==> config.mk <==
export PLATFORM = ihp-sg13g2
export DESIGN_NAME = pc
export DESIGN_NICKNAME = d
export VERILOG_FILES = /design/src/rtl/pc_pkg.sv /design/src/rtl/pc.sv
export SDC_FILE = /design/constraint.sdc
export NUM_CORES = 1
export LEC_CHECK = 0
export BUFFER_PORTS_ARGS = -buffer_cell sg13g2_buf_4
export CAP_MARGIN = 10
export CORE_AREA = 17 17 80 83
export CTS_BUF_LIST = sg13g2_buf_4 sg13g2_buf_8
export DETAILED_ROUTE_END_ITERATION = 10
export DIE_AREA = 0 0 97 100
export HOLD_SLACK_MARGIN = 0.06
export MAX_ROUTING_LAYER = Metal4
export PLACE_DENSITY_LB_ADDON = 0.15
export SETUP_SLACK_MARGIN = 0.15
export SKIP_CTS_REPAIR_TIMING = 1
export SLEW_MARGIN = 0
export SYNTH_ARGS = -nofsm -noshare
export SYNTH_HDL_FRONTEND = slang
export SYNTH_SLANG_ARGS = --single-unit
==> constraint.sdc <==
create_clock -name clk -period 1.79 [get_ports clk]
set_input_delay 0.179 -clock clk [delete_from_list [all_inputs] [get_ports clk]]
set_output_delay 0.179 -clock clk [all_outputs]
set_load 0.005 [all_outputs]
==> src/rtl/pc_pkg.sv <==
// Shared CPU constants: address width, fetch increment and reset vector.
package pc_pkg;
  localparam int              ADDR_W    = 16;
  localparam int              PC_INC    = 2;
  localparam logic [ADDR_W-1:0] RESET_VEC = 16'h0000;
endpackage

==> src/rtl/pc.sv <==
// Program counter: one register loading pc_next every cycle, plus a
// combinational adder giving the fall-through address pc_count + INC.
import pc_pkg::*;

module pc #(
  parameter int               WIDTH     = ADDR_W,
  parameter int               INC       = PC_INC,
  parameter logic [WIDTH-1:0] RESET_VAL = RESET_VEC
) (
  input  logic             clk,
  input  logic             rst_n,
  input  logic [WIDTH-1:0] pc_next,
  output logic [WIDTH-1:0] pc_count,
  output logic [WIDTH-1:0] pc_branch
);

  always_ff @(posedge clk or negedge rst_n) begin
    if (!rst_n) pc_count <= RESET_VAL;
    else        pc_count <= pc_next;
  end

  // Wraps modulo 2^WIDTH; no carry out is needed by the fetch path.
  assign pc_branch = pc_count + WIDTH'(INC);

endmodule

-- After elaboration in Yosys (flattened, before gate mapping)
Index checks and enable logic that the tools add are counted.
- input bits: 18
- bits in registers: 16
- output and inout port bits: 32
- logic and storage cells: 2
- add/sub/neg operators: 1
- operator list (operator ; number):
    adder 16 x 2 -> 16 bit, second input constant ; 1

-- Depth between registers and ports, before layout
Gate-level depths: netlist (run 1).
- word-level depth: 1
- gate-level depth with buffers: 4
- gate-level depth less buffers: 4

-- Worst setup path before layout (run 1)
Ideal clock, no wire load.
- kind: reg-to-output
- start: reg pc_count[1]
- end: out pc_branch[15]
- data required time: 1.611 ns
- buffers on the path: 0
- data arrival time: 0.910 ns
- slack: 0.701 ns
- stages on the path, launching flop included: 5
- path through: dfrbpq_1 nand4_1 nor4_2 nand3_1 xnor2_1
- cells in the longest elaborated chain, start to end: 1
- ends and longest elaborated chain (element ; RTL line ; RTL):
    from (decl) ; pc.sv:13 ; output logic [WIDTH-1:0] pc_count,
    from (signal assigned) ; pc.sv:19 ; else pc_count <= pc_next;
    adder 16 x 2 -> 16 bit ; pc.sv:23 ; assign pc_branch = pc_count + WIDTH'(INC);
    to (decl) ; pc.sv:14 ; output logic [WIDTH-1:0] pc_branch
No other way between the ends.

-- Worst setup path in the final report (run 1)
- start: reg pc_count[2]
- end: out pc_branch[15]
Same word-level chain as after synthesis.

==> results of run 1 <==
## through the flow
| step | std cells | hold WS, ns | setup slack (ns) |
|---|---|---|---|
| floorplan | 50 | 0.2112 | 0.7006 |
| global placement | 100 | 0.2708 | 0.5390 |
| detailed placement | 100 | 0.2711 | 0.4742 |
| CTS | 105 | 0.07681 | 0.2697 |
| global route | 105 | 0.06635 | 0.1534 |
| finish | 105 | 0.08688 | 0.3080 |
## cell usage in the layout (no fill, tap or decap)
cell      count
xnor2_1      10
buf_4        54
nand2_1       6
xor2_1        4
nor4_2        1
nor3_1        1
buf_1         2
dfrbpq_1     16
nor2_1        2
nand4_1       1
nand3_1       6
inv_1         2
## worst max path at each step
stage / startpoint / cells past startpoint / to / slack (ns)
floorplan: pc_count[1] / 4 / pc_branch[15] / 0.70
global placement: pc_count[1] / 5 / pc_branch[15] / 0.54
detailed placement: pc_count[1] / 5 / pc_branch[15] / 0.47
CTS: pc_count[1] / 5 / pc_branch[15] / 0.27
global route: pc_count[2] / 5 / pc_branch[15] / 0.15
finish: pc_count[2] / 5 / pc_branch[15] / 0.31
## kinds of logic (layout without fill, tap and decap cells)
| kind of cell | count (synthesis) | in the layout | share of synthesized area [%] |
|---|---|---|---|
| buffers and inverters | 3 | 58 | 1.565 |
| AND/OR/NAND/NOR | 17 | 17 | 13.30 |
| flip-flops | 16 | 16 | 67.61 |
| XOR/XNOR | 14 | 14 | 17.53 |
## cells in the mapped netlist
master and number:
buf_1 1, dfrbpq_1 16, inv_1 2, nand2_1 6, nand3_1 6, nand4_1 1, nor2_1 2, nor3_1 1
nor4_2 1, xnor2_1 10, xor2_1 4
## critical path: stages (launching register included)
cell	delay, ns
dfrbpq_1	0.23
nand4_1	0.31
nor4_2	0.26
nand3_1	0.13
xnor2_1	0.09
buf_4	0.11
## metal layers
layer,share of wire [%],vias up
Metal1,-,286
Metal2,54,208
Metal3,46,0
Metal4,0,0
Metal5,0,-
## final cells by class
type	count	area (µm²)	share of cell area [%]
inverters	2	10.89	0.5581
flip-flops and latches	16	783.8	40.19
repair buffers	51	725.8	37.21
multi-input cells	31	357.4	18.33
clock buffers	5	72.58	3.721
## power by group through the flow
stage | combinational, W | sequential [W] | clock, W
floorplan | 0.0000141 | 0.000503 | 0
global placement | 0.0000881 | 0.000504 | 0
detailed placement | 0.0000886 | 0.000505 | 0
CTS | 0.0000889 | 0.000501 | 0.000184
global route | 0.0000932 | 0.000502 | 0.000203
finish | 0.0000862 | 0.000501 | 0.000174
==> out/results.txt, run 1 <==
DR WL/cell = 25.62 µm
critical path class = reg2out
Post-DP HPWL = 2.308 mm
cells after synthesis = 50
Pins Over Slew Limit = 0
number of max-cap violations = 0
design area = 0.001950 mm²
drt first pass iters = 2
Crit Path Max Fanout = 5
vias in the first global route = 592
Tot Pwr = 0.0007614 W
status = completed
initial antenna violation count = 0
Comb pwr share = 11.3%
Die Width = 97 µm
Seq pwr share = 65.8%
HP Start = pc_next[15]
synthesized net count = 68
GPL Wtd Cong = 0.6740
sequential-to-total area share from yosys stat = 67.61%
period utilisation layout = 82.79%
clock-pin slew on the worst setup and hold paths = 0.03 ns
RSZ-0062 raised after global routing = no
Yosys cell types = 11
Synth area leaders = dfrbpq_1, xnor2_1, xor2_1
largest net degree at the start of global routing = 9
syn_area_per_cell = 23.19 µm²
Die H = 100 µm
routing usage on Metal2 = 10.55%
hold violation total from the final report = 0
Int Pwr = 0.0006523 W
# DRC = 0
Startpoint Class = register
peak supply drop = 2762 µV
Net Switching = 0.0001090 W
Crit path arrival time = 1.30 ns
Cell Pwr Density = 390.4 mW/mm²
global route overflow = 0
WHS Endpoint = pc_count[15]
total wire length = 2.690 mm
Metal3 Resource Use GR = 7.064%
fin util = 51.68%
# setup viols final = 0
diode count = 0
net switching fraction of the power = 14.32%
Synth top area share = 67.61%
nets = 125
Slew headroom = 87.63%
Cell Area, Synth = 0.001159 mm²
starting density of the core = 30.72%
most flop-heavy register = pc_count
Via density = 4.705
busiest grt layer = Metal2
number of synthesized register bits = 16
Metal3 WL = 1.247 mm
CTS Buffer Depth = 2
P&R area growth vs syn = 68.23%
TritonCTS clock tree = built
routed via count = 494
fill count = 207
static leakage = 131.7 nW
Yosys warning count = 1
Max Fclk = 0.6748 GHz
max-fanout violation count = 0
area leader, netlist = dfrbpq_1
grt Metal4 use = 0%
GRT Total Usage = 6.012%
CTS Root Cell = buf_4
Worst Tran Pin Value = 0.3101 ns
Final TNS setup = 0 ns
# IOs = 50
Worst EP required = 1.61 ns
core area = 0.003774 mm²
biggest regs = pc_count x16
HP Class = in2reg
share of layout cells above drive strength 1 = 52.38%
TritonCTS Buffers = 5
max reg flops = 16
dpl cell area = 0.001878 mm²
# Taps = 0
DRT iter0 DRCs = 9
Die ar. = 0.009700 mm²
crit path time final = 1.482 ns
WL Metal4 = 0 µm
CP endpoint kind = output port
num rows = 16
first-pass GRT wire length = 3.996 mm
wl on Metal2 = 1.443 mm
Antenna Nets Post-Route = 0
IO buf count = 49
Hold Crit Depth = 1
H-tree Lvls = 2
power share of the clock group = 22.9%
clock tree sinks = 16
Note: power is estimated with default switching activity, not from simulation.
==> run 2, diff against run 1 <==
Settings changed: ABC_AREA set to 1.
Clock period 1.79 ns to 1.3 ns, I/O delays scaled along.
==> run 2 against run 1 <==
Net effect:
- the flow now finishes with violations (setup timing)
- first-iteration DRC count rose to 5.2 times the previous value
- wire length increased by 11%
- non-clock buffer count rose by 30
- sequential power up 37%
- cell count grew 36%
- die area is the same
- clock power up 51%
- setup slack worse by 0.52 ns
- via count rose by 27%
- critical path depth increased by 5
- critical endpoint unchanged
==> out/results.txt, run 2 <==
Levels on crit path = 10 (was 5)
starting density of the core = 30.91% (was 30.72%)
Crit path top cell by count = nor3_2
wl on Metal2 = 1.804 mm (was 1.443 mm)
commonest non-fill, non-tap cell in the layout = buf_4 (unchanged)
Cell Pwr Density = 469.3 mW/mm² (was 390.4 mW/mm²)
dpl cell area = 0.001925 mm² (was 0.001878 mm²)
critical path's top delay family = simple AND/OR/NAND/NOR gates (unchanged)
total wire length = 2.998 mm (was 2.690 mm)
CP max stage delay = 0.20 ns (was 0.31 ns)
number of max-cap violations = 0 (unchanged)
# setup viols final = 7 (was 0)
Metal3 WL = 1.174 mm (was 1.247 mm)
clock tree sinks = 16 (unchanged)
diode count = 0 (unchanged)
GPL Wtd Cong = 0.6203 (was 0.6740)
Worst EP required = 1.17 ns (was 1.61 ns)
peak supply drop = 5782 µV (was 2762 µV)
DR WL/cell = 20.97 µm (was 25.62 µm)
num rows = 16 (unchanged)
WL Metal4 = 18 µm (was 0 µm)
crit path time final = 1.516 ns
Synth area leaders = dfrbpq_1, xnor2_1, xor2_1 (unchanged)
Die ar. = 0.009700 mm² (unchanged)
Antenna Nets Post-Route = 0 (unchanged)
CTS Root Cell = buf_4 (unchanged)
FF/Latch Area = 787.5 µm² (was 783.8 µm²)
syn_area_per_cell = 21.21 µm² (was 23.19 µm²)
CP endpoint kind = output port (unchanged)
vias in the first global route = 585 (was 592)
Net Switching = 0.0001717 W (was 0.0001090 W)
power share of the clock group = 23.6% (was 22.9%)
Yosys cell types = 14 (was 11)
most numerous cell in the Yosys netlist = dfrbpq_1 (unchanged)
violated checks = setup timing
cells after synthesis = 55 (was 50)
IO buf count = 49 (unchanged)
fill count = 196 (was 207)
Worst Setup EP = pc_branch[15] (unchanged)
GRT Total Usage = 6.341% (was 6.012%)
Startpoint Class = register (unchanged)
net switching fraction of the power = 15.51% (was 14.32%)
initial antenna violation count = 0 (unchanged)
PnR worst setup slack = -0.2163 ns (was 0.3080 ns)
WP buf/inv = 2 (was 1)
DRT iter0 DRCs = 47 (was 9)
# IOs = 50 (unchanged)
Int Pwr = 0.0009352 W (was 0.0006523 W)
critical path class = reg2out (unchanged)
Synth top area share = 67.19% (was 67.61%)
Slew headroom = 90.99% (was 87.63%)
HP Class = in2async (was in2reg)
P&R area growth vs syn = 102.2% (was 68.23%)
Cell Area, Synth = 0.001167 mm² (was 0.001159 mm²)
core area = 0.003774 mm² (unchanged)
most flop-heavy register = pc_count (unchanged)
Final TNS setup = -0.7097 ns (was 0 ns)
number of instances in the placed design = 110 (was 100)
Worst Tran Pin Value = 0.2259 ns (was 0.3101 ns)
synthesized net count = 73 (was 68)
RSZ-0062 raised after global routing = yes (was no)
Crit path arrival time = 1.39 ns (was 1.30 ns)
max reg flops = 16 (unchanged)
design area = 0.002359 mm² (was 0.001950 mm²)
Crit Path Max Fanout = 4 (was 5)
max-fanout violation count = 0 (unchanged)
Die H = 100 µm (unchanged)
area of the multi-input gates = 335.7 µm² (was 357.4 µm²)
TritonCTS Buffers = 5 (unchanged)
drt first pass iters = 4 (was 2)
Post-DP HPWL = 2.436 mm (was 2.308 mm)
slowest CP cell = dfrbpq_2 (was nand4_1)
static leakage = 112.5 nW (was 131.7 nW)
Via density = 4.399 (was 4.705)
largest net degree at the start of global routing = 9 (unchanged)
H-tree Lvls = 2 (unchanged)
biggest regs = pc_count x16 (unchanged)
CP startpoint = pc_count[1] (was pc_count[2])
final std cells w/o fill = 143 (was 105)
share of layout cells above drive strength 1 = 46.15% (was 52.38%)
# Taps = 0 (unchanged)
Synth Flop Type = dfrbpq_1 (unchanged)
Yosys warning count = 1 (unchanged)
number of synthesized register bits = 16 (unchanged)
area leader, netlist = dfrbpq_1 (unchanged)
global route overflow = 0 (unchanged)
clock-pin slew on the worst setup and hold paths = 0.04 ns (was 0.03 ns)
Die Width = 97 µm (unchanged)
Comb pwr share = 14.3% (was 11.3%)
sequential-to-total area share from yosys stat = 67.19% (was 67.61%)
Seq pwr share = 62.1% (was 65.8%)
crit-path cells = nand2_2 > nor3_2 > nand4_1 > nor3_2 > nand3_1 > buf_4 > nor3_2 > nand3_1 > nand2_1 > buf_4 (was nand4_1 > nor4_2 > nand3_1 > xnor2_1 > buf_4)
period utilisation layout = 116.6%
TritonCTS clock tree = built (unchanged)
Post-synth top cells = dfrbpq_1, inv_1 (was dfrbpq_1, xnor2_1, nand2_1, nand3_1, xor2_1)
# DRC = 0 (unchanged)
routed via count = 629 (was 494)
most frequent cells in the layout = buf_4, dlygate4sd3_1, dfrbpq_1 (was buf_4, dfrbpq_1, xnor2_1)
first-pass GRT wire length = 4.233 mm (was 3.996 mm)
status = finished with violations (was completed)
CTS Buffer Depth = 2 (unchanged)
hold violation total from the final report = 0 (unchanged)
Max Fclk = 0.6595 GHz
nets = 160 (was 125)
Pins Over Slew Limit = 0 (unchanged)
run 2: changes by cell type in the layout (fill, tap and decap cells not counted), moves of 3 or more:
cell	previous run	this run
inv_1	2	9
nor2b_1	0	3
nand2_1	6	2
nor3_2	0	3
xnor2_1	10	4
buf_1	2	13
dlygate4sd3_1	0	16
run 2: final cells by class:
class	instances	share of cell area, %
inverters	8	2.000
flip-flops and latches	16	33.38
clock inverters	3	0.6923
repair buffers	81	46.62
clock buffers	5	3.077
multi-input cells	30	14.23
run 2: cell families after synthesis:
group / after synthesis / synth area share [%]
xor+xnor: 8 / 9.953
buf+inv: 9 / 4.355
simple gates: 18 / 15.40
flops: 16 / 67.19
compound gates: 4 / 3.110
run 2: per-layer routing:
layer	part of all wire, %	global-route usage [%]	vias to the layer above
Metal1	-	-	360
Metal2	60	12.68	263
Metal3	39	6.343	6
Metal4	0.60	0	0
Metal5	0	-	-
run 2: worst min-delay path by stage:
stage | start | to | slack [ns] | cells past startpoint
2_1_floorplan | pc_next[1] | pc_count[1] | 0.16 | 0
3_3_place_gp | pc_next[0] | pc_count[0] | 0.22 | 1
3_5_place_dp | pc_next[4] | pc_count[4] | 0.22 | 1
4_1_cts | pc_next[11] | pc_count[11] | 0.02 | 1
5_1_grt | rst_n | pc_count[0] | 0.40 | 2
6_report | rst_n | pc_count[0] | 0.37 | 2
run 2: power by group through the flow:
| stage | Combinational, W | Clock (W) | Sequential [W] |
|---|---|---|---|
| floorplan | 0.0000217 | 0 | 0.000692 |
| global placement | 0.000125 | 0 | 0.000693 |
| detailed placement | 0.000127 | 0 | 0.000693 |
| CTS | 0.000127 | 0.000271 | 0.000688 |
| global route | 0.000171 | 0.000291 | 0.000689 |
| finish | 0.000158 | 0.000262 | 0.000687 |
run 2: metrics by stage:
step / hold slack [ns] / worst slack, ns / power, W / utilization, %
floorplan: 0.1621 / -0.04305 / 0.0007141 / -
global placement: 0.2218 / 0.01138 / 0.0008182 / 51.01
detailed placement: 0.2221 / -0.07064 / 0.0008200 / 51.01
CTS: 0.02423 / -0.2691 / 0.001086 / 53.37
global route: 0.3953 / -0.4209 / 0.001151 / 62.50
finish: 0.3669 / -0.2163 / 0.001107 / 62.50
==> run 3, diff against run 2 <==
--- a/config.mk
+++ b/config.mk
@@ -10,6 +10,6 @@
 export CAP_MARGIN = 10
-export CORE_AREA = 17 17 80 83
+export CORE_AREA = 18 18 81 84
 export CTS_BUF_LIST = sg13g2_buf_4 sg13g2_buf_8
 export DETAILED_ROUTE_END_ITERATION = 10
-export DIE_AREA = 0 0 97 100
+export DIE_AREA = 0 0 99 102
 export HOLD_SLACK_MARGIN = 0.06
==> constraint.sdc (replaced) <==
create_clock -name clk -period 1.3 [get_ports clk]
set_input_delay 0.39 -clock clk [delete_from_list [all_inputs] [get_ports clk]]
set_output_delay 0.39 -clock clk [all_outputs]
set_load 0.005 [all_outputs]
==> run 3 against run 2 <==
Net effect:
- the run still ends with setup timing unresolved
- sequential share of layout area rose by 2.9 points
- wire length fell by 4.8%
- sequential cell count did not move
- worst hold slack got worse by 0.072 ns
- non-clock buffer count fell by 8
- setup slack got worse by 0.22 ns
- clock power fell by 3%
- critical path type unchanged
- largest cell class unchanged
==> out/results.txt, run 3 (same netlist as run 2, synthesis figures left out) <==
status = finished with violations (unchanged)
violated checks = setup timing (unchanged)
Metal3 Resource Use GR = 5.797% (was 6.343%)
Cell Pwr Density = 494.1 mW/mm² (was 469.3 mW/mm²)
initial antenna violation count = 0 (unchanged)
period utilisation layout = 133.9% (was 116.6%)
Startpoint Class = register (unchanged)
critical path's top delay family = simple AND/OR/NAND/NOR gates (unchanged)
DRT iter0 DRCs = 18 (was 47)
Via density = 4.284 (was 4.399)
# DRC = 0 (unchanged)
number of instances in the placed design = 119 (was 110)
share of layout cells above drive strength 1 = 53.73% (was 46.15%)
vias in the first global route = 613 (was 585)
CP endpoint kind = output port (unchanged)
Crit path top cell by count = nor3_2 (unchanged)
commonest non-fill, non-tap cell in the layout = buf_4 (unchanged)
Crit Path Max Fanout = 4 (unchanged)
dpl cell area = 0.001998 mm² (was 0.001925 mm²)
clock tree sinks = 16 (unchanged)
grt Metal4 use = 0% (unchanged)
Levels on crit path = 9 (was 10)
first-pass GRT wire length = 4.190 mm (was 4.233 mm)
slowest CP cell = dfrbpq_2 (unchanged)
HP Class = in2reg (was in2async)
routed via count = 574 (was 629)
PnR worst setup slack = -0.4411 ns (was -0.2163 ns)
power share of the clock group = 23.5% (was 23.6%)
Die H = 102 µm (was 100 µm)
IO buf count = 49 (unchanged)
TritonCTS Buffers = 5 (unchanged)
DR WL/cell = 21.31 µm (was 20.97 µm)
HP Start = pc_next[15]
max reg flops = 16 (unchanged)
most frequent cells in the layout = buf_4, buf_1, dfrbpq_1 (was buf_4, dlygate4sd3_1, dfrbpq_1)
largest net degree at the start of global routing = 9 (unchanged)
Post-DP HPWL = 2.402 mm (was 2.436 mm)
hold violation total from the final report = 0 (unchanged)
Slew headroom = 91.32% (was 90.99%)
starting density of the core = 29.10% (was 30.91%)
peak supply drop = 5400 µV (was 5782 µV)
Int Pwr = 0.0009112 W (was 0.0009352 W)
clock-pin slew on the worst setup and hold paths = 0.04 ns (about the same)
Max Fclk = 0.5743 GHz (was 0.6595 GHz)
Die ar. = 0.01010 mm² (was 0.009700 mm²)
diode count = 0 (unchanged)
WP buf/inv = 2 (unchanged)
core area = 0.004010 mm² (was 0.003774 mm²)
drt first pass iters = 4 (unchanged)
# IOs = 50 (unchanged)
Crit path arrival time = 1.35 ns (was 1.39 ns)
critical path class = reg2out (unchanged)
# Taps = 0 (unchanged)
GPL Wtd Cong = 0.6278 (was 0.6203)
crit-path cells = nand2_2 > nor3_2 > nand4_1 > nor3_2 > nand3_1 > buf_4 > nor3_2 > xor2_1 > buf_4 (was nand2_2 > nor3_2 > nand4_1 > nor3_2 > nand3_1 > buf_4 > nor3_2 > nand3_1 > nand2_1 > buf_4)
P&R area growth vs syn = 86.16% (was 102.2%)
Worst Tran Pin Value = 0.2176 ns (was 0.2259 ns)
global route overflow = 0 (unchanged)
Comb pwr share = 12.7% (was 14.3%)
nets = 152 (was 160)
Die Width = 99 µm (was 97 µm)
fin util = 54.16% (was 62.50%)
H-tree Lvls = 2 (unchanged)
Worst Setup EP = pc_branch[14] (was pc_branch[15])
CTS Root Cell = buf_4 (unchanged)
net switching fraction of the power = 15.07% (was 15.51%)
static leakage = 134.3 nW (was 112.5 nW)
Hold Crit Depth = 1
CP max stage delay = 0.19 ns (was 0.20 ns)
most flop-heavy register = pc_count (unchanged)
crit path time final = 1.741 ns (was 1.516 ns)
biggest regs = pc_count x16 (unchanged)
TritonCTS clock tree = built (unchanged)
max-fanout violation count = 0 (unchanged)
CTS Buffer Depth = 2 (unchanged)
Worst EP required = 0.91 ns (was 1.17 ns)
total wire length = 2.855 mm (was 2.998 mm)
Antenna Nets Post-Route = 0 (unchanged)
busiest grt layer = Metal2 (unchanged)
Seq pwr share = 63.8% (was 62.1%)
final std cells w/o fill = 134 (was 143)
RSZ-0062 raised after global routing = yes (unchanged)
Net Switching = 0.0001618 W (was 0.0001717 W)
routing usage on Metal2 = 11.14% (was 12.68%)
number of max-cap violations = 0 (unchanged)
num rows = 17 (was 16)
design area = 0.002172 mm² (was 0.002359 mm²)
Pins Over Slew Limit = 0 (unchanged)
CP startpoint = pc_count[1] (unchanged)
# setup viols final = 10 (was 7)
GRT Total Usage = 5.659% (was 6.341%)
==> run 3: metal layers <==
metal	part of all wire [%]	wire length [µm]
Metal2	63	1793
Metal3	37	1053
Metal4	0.28	8
Metal5	0	0
==> run 3: final cells by class <==
cell class,instances,area [µm²]
Fill cell,227,1838
Timing Repair Buffer,73,899.9
Sequential cell,16,787.5
Multi-Input combinational cell,30,353.8
Clock buffer,5,72.58
Inverter,8,47.17
Clock inverter,2,10.89
==> run 3: how the worst min path moves through the flow <==
| stage | to | slack (ns) |
|---|---|---|
| 2_1_floorplan | pc_count[1] | 0.42 |
| 5_1_grt | pc_count[14] | 0.28 |
| 3_5_place_dp | pc_count[4] | 0.48 |
| 6_report | pc_count[15] | 0.30 |
| 3_3_place_gp | pc_count[1] | 0.48 |
| 4_1_cts | pc_count[15] | 0.29 |
==> run 3: power groups by stage <==
| stage | combinational [W] | clock (W) | sequential, W |
|---|---|---|---|
| global placement | 0.000134 | 0 | 0.000690 |
| floorplan | 0.0000217 | 0 | 0.000692 |
| detailed placement | 0.000135 | 0 | 0.000690 |
| global route | 0.000148 | 0.000281 | 0.000687 |
| CTS | 0.000135 | 0.000263 | 0.000684 |
| finish | 0.000136 | 0.000253 | 0.000684 |
==> run 3: through the flow <==
step	setup TNS [ns]	hold slack [ns]	power [W]	worst slack, ns
CTS	-2.440	0.2886	0.001081	-0.4468
detailed placement	-0.7833	0.4821	0.0008243	-0.2444
floorplan	-1.147	0.4221	0.0007141	-0.3031
global route	-4.131	0.2777	0.001116	-0.6073
global placement	-0.6422	0.4818	0.0008235	-0.2037
finish	-2.698	0.2951	0.001073	-0.4411
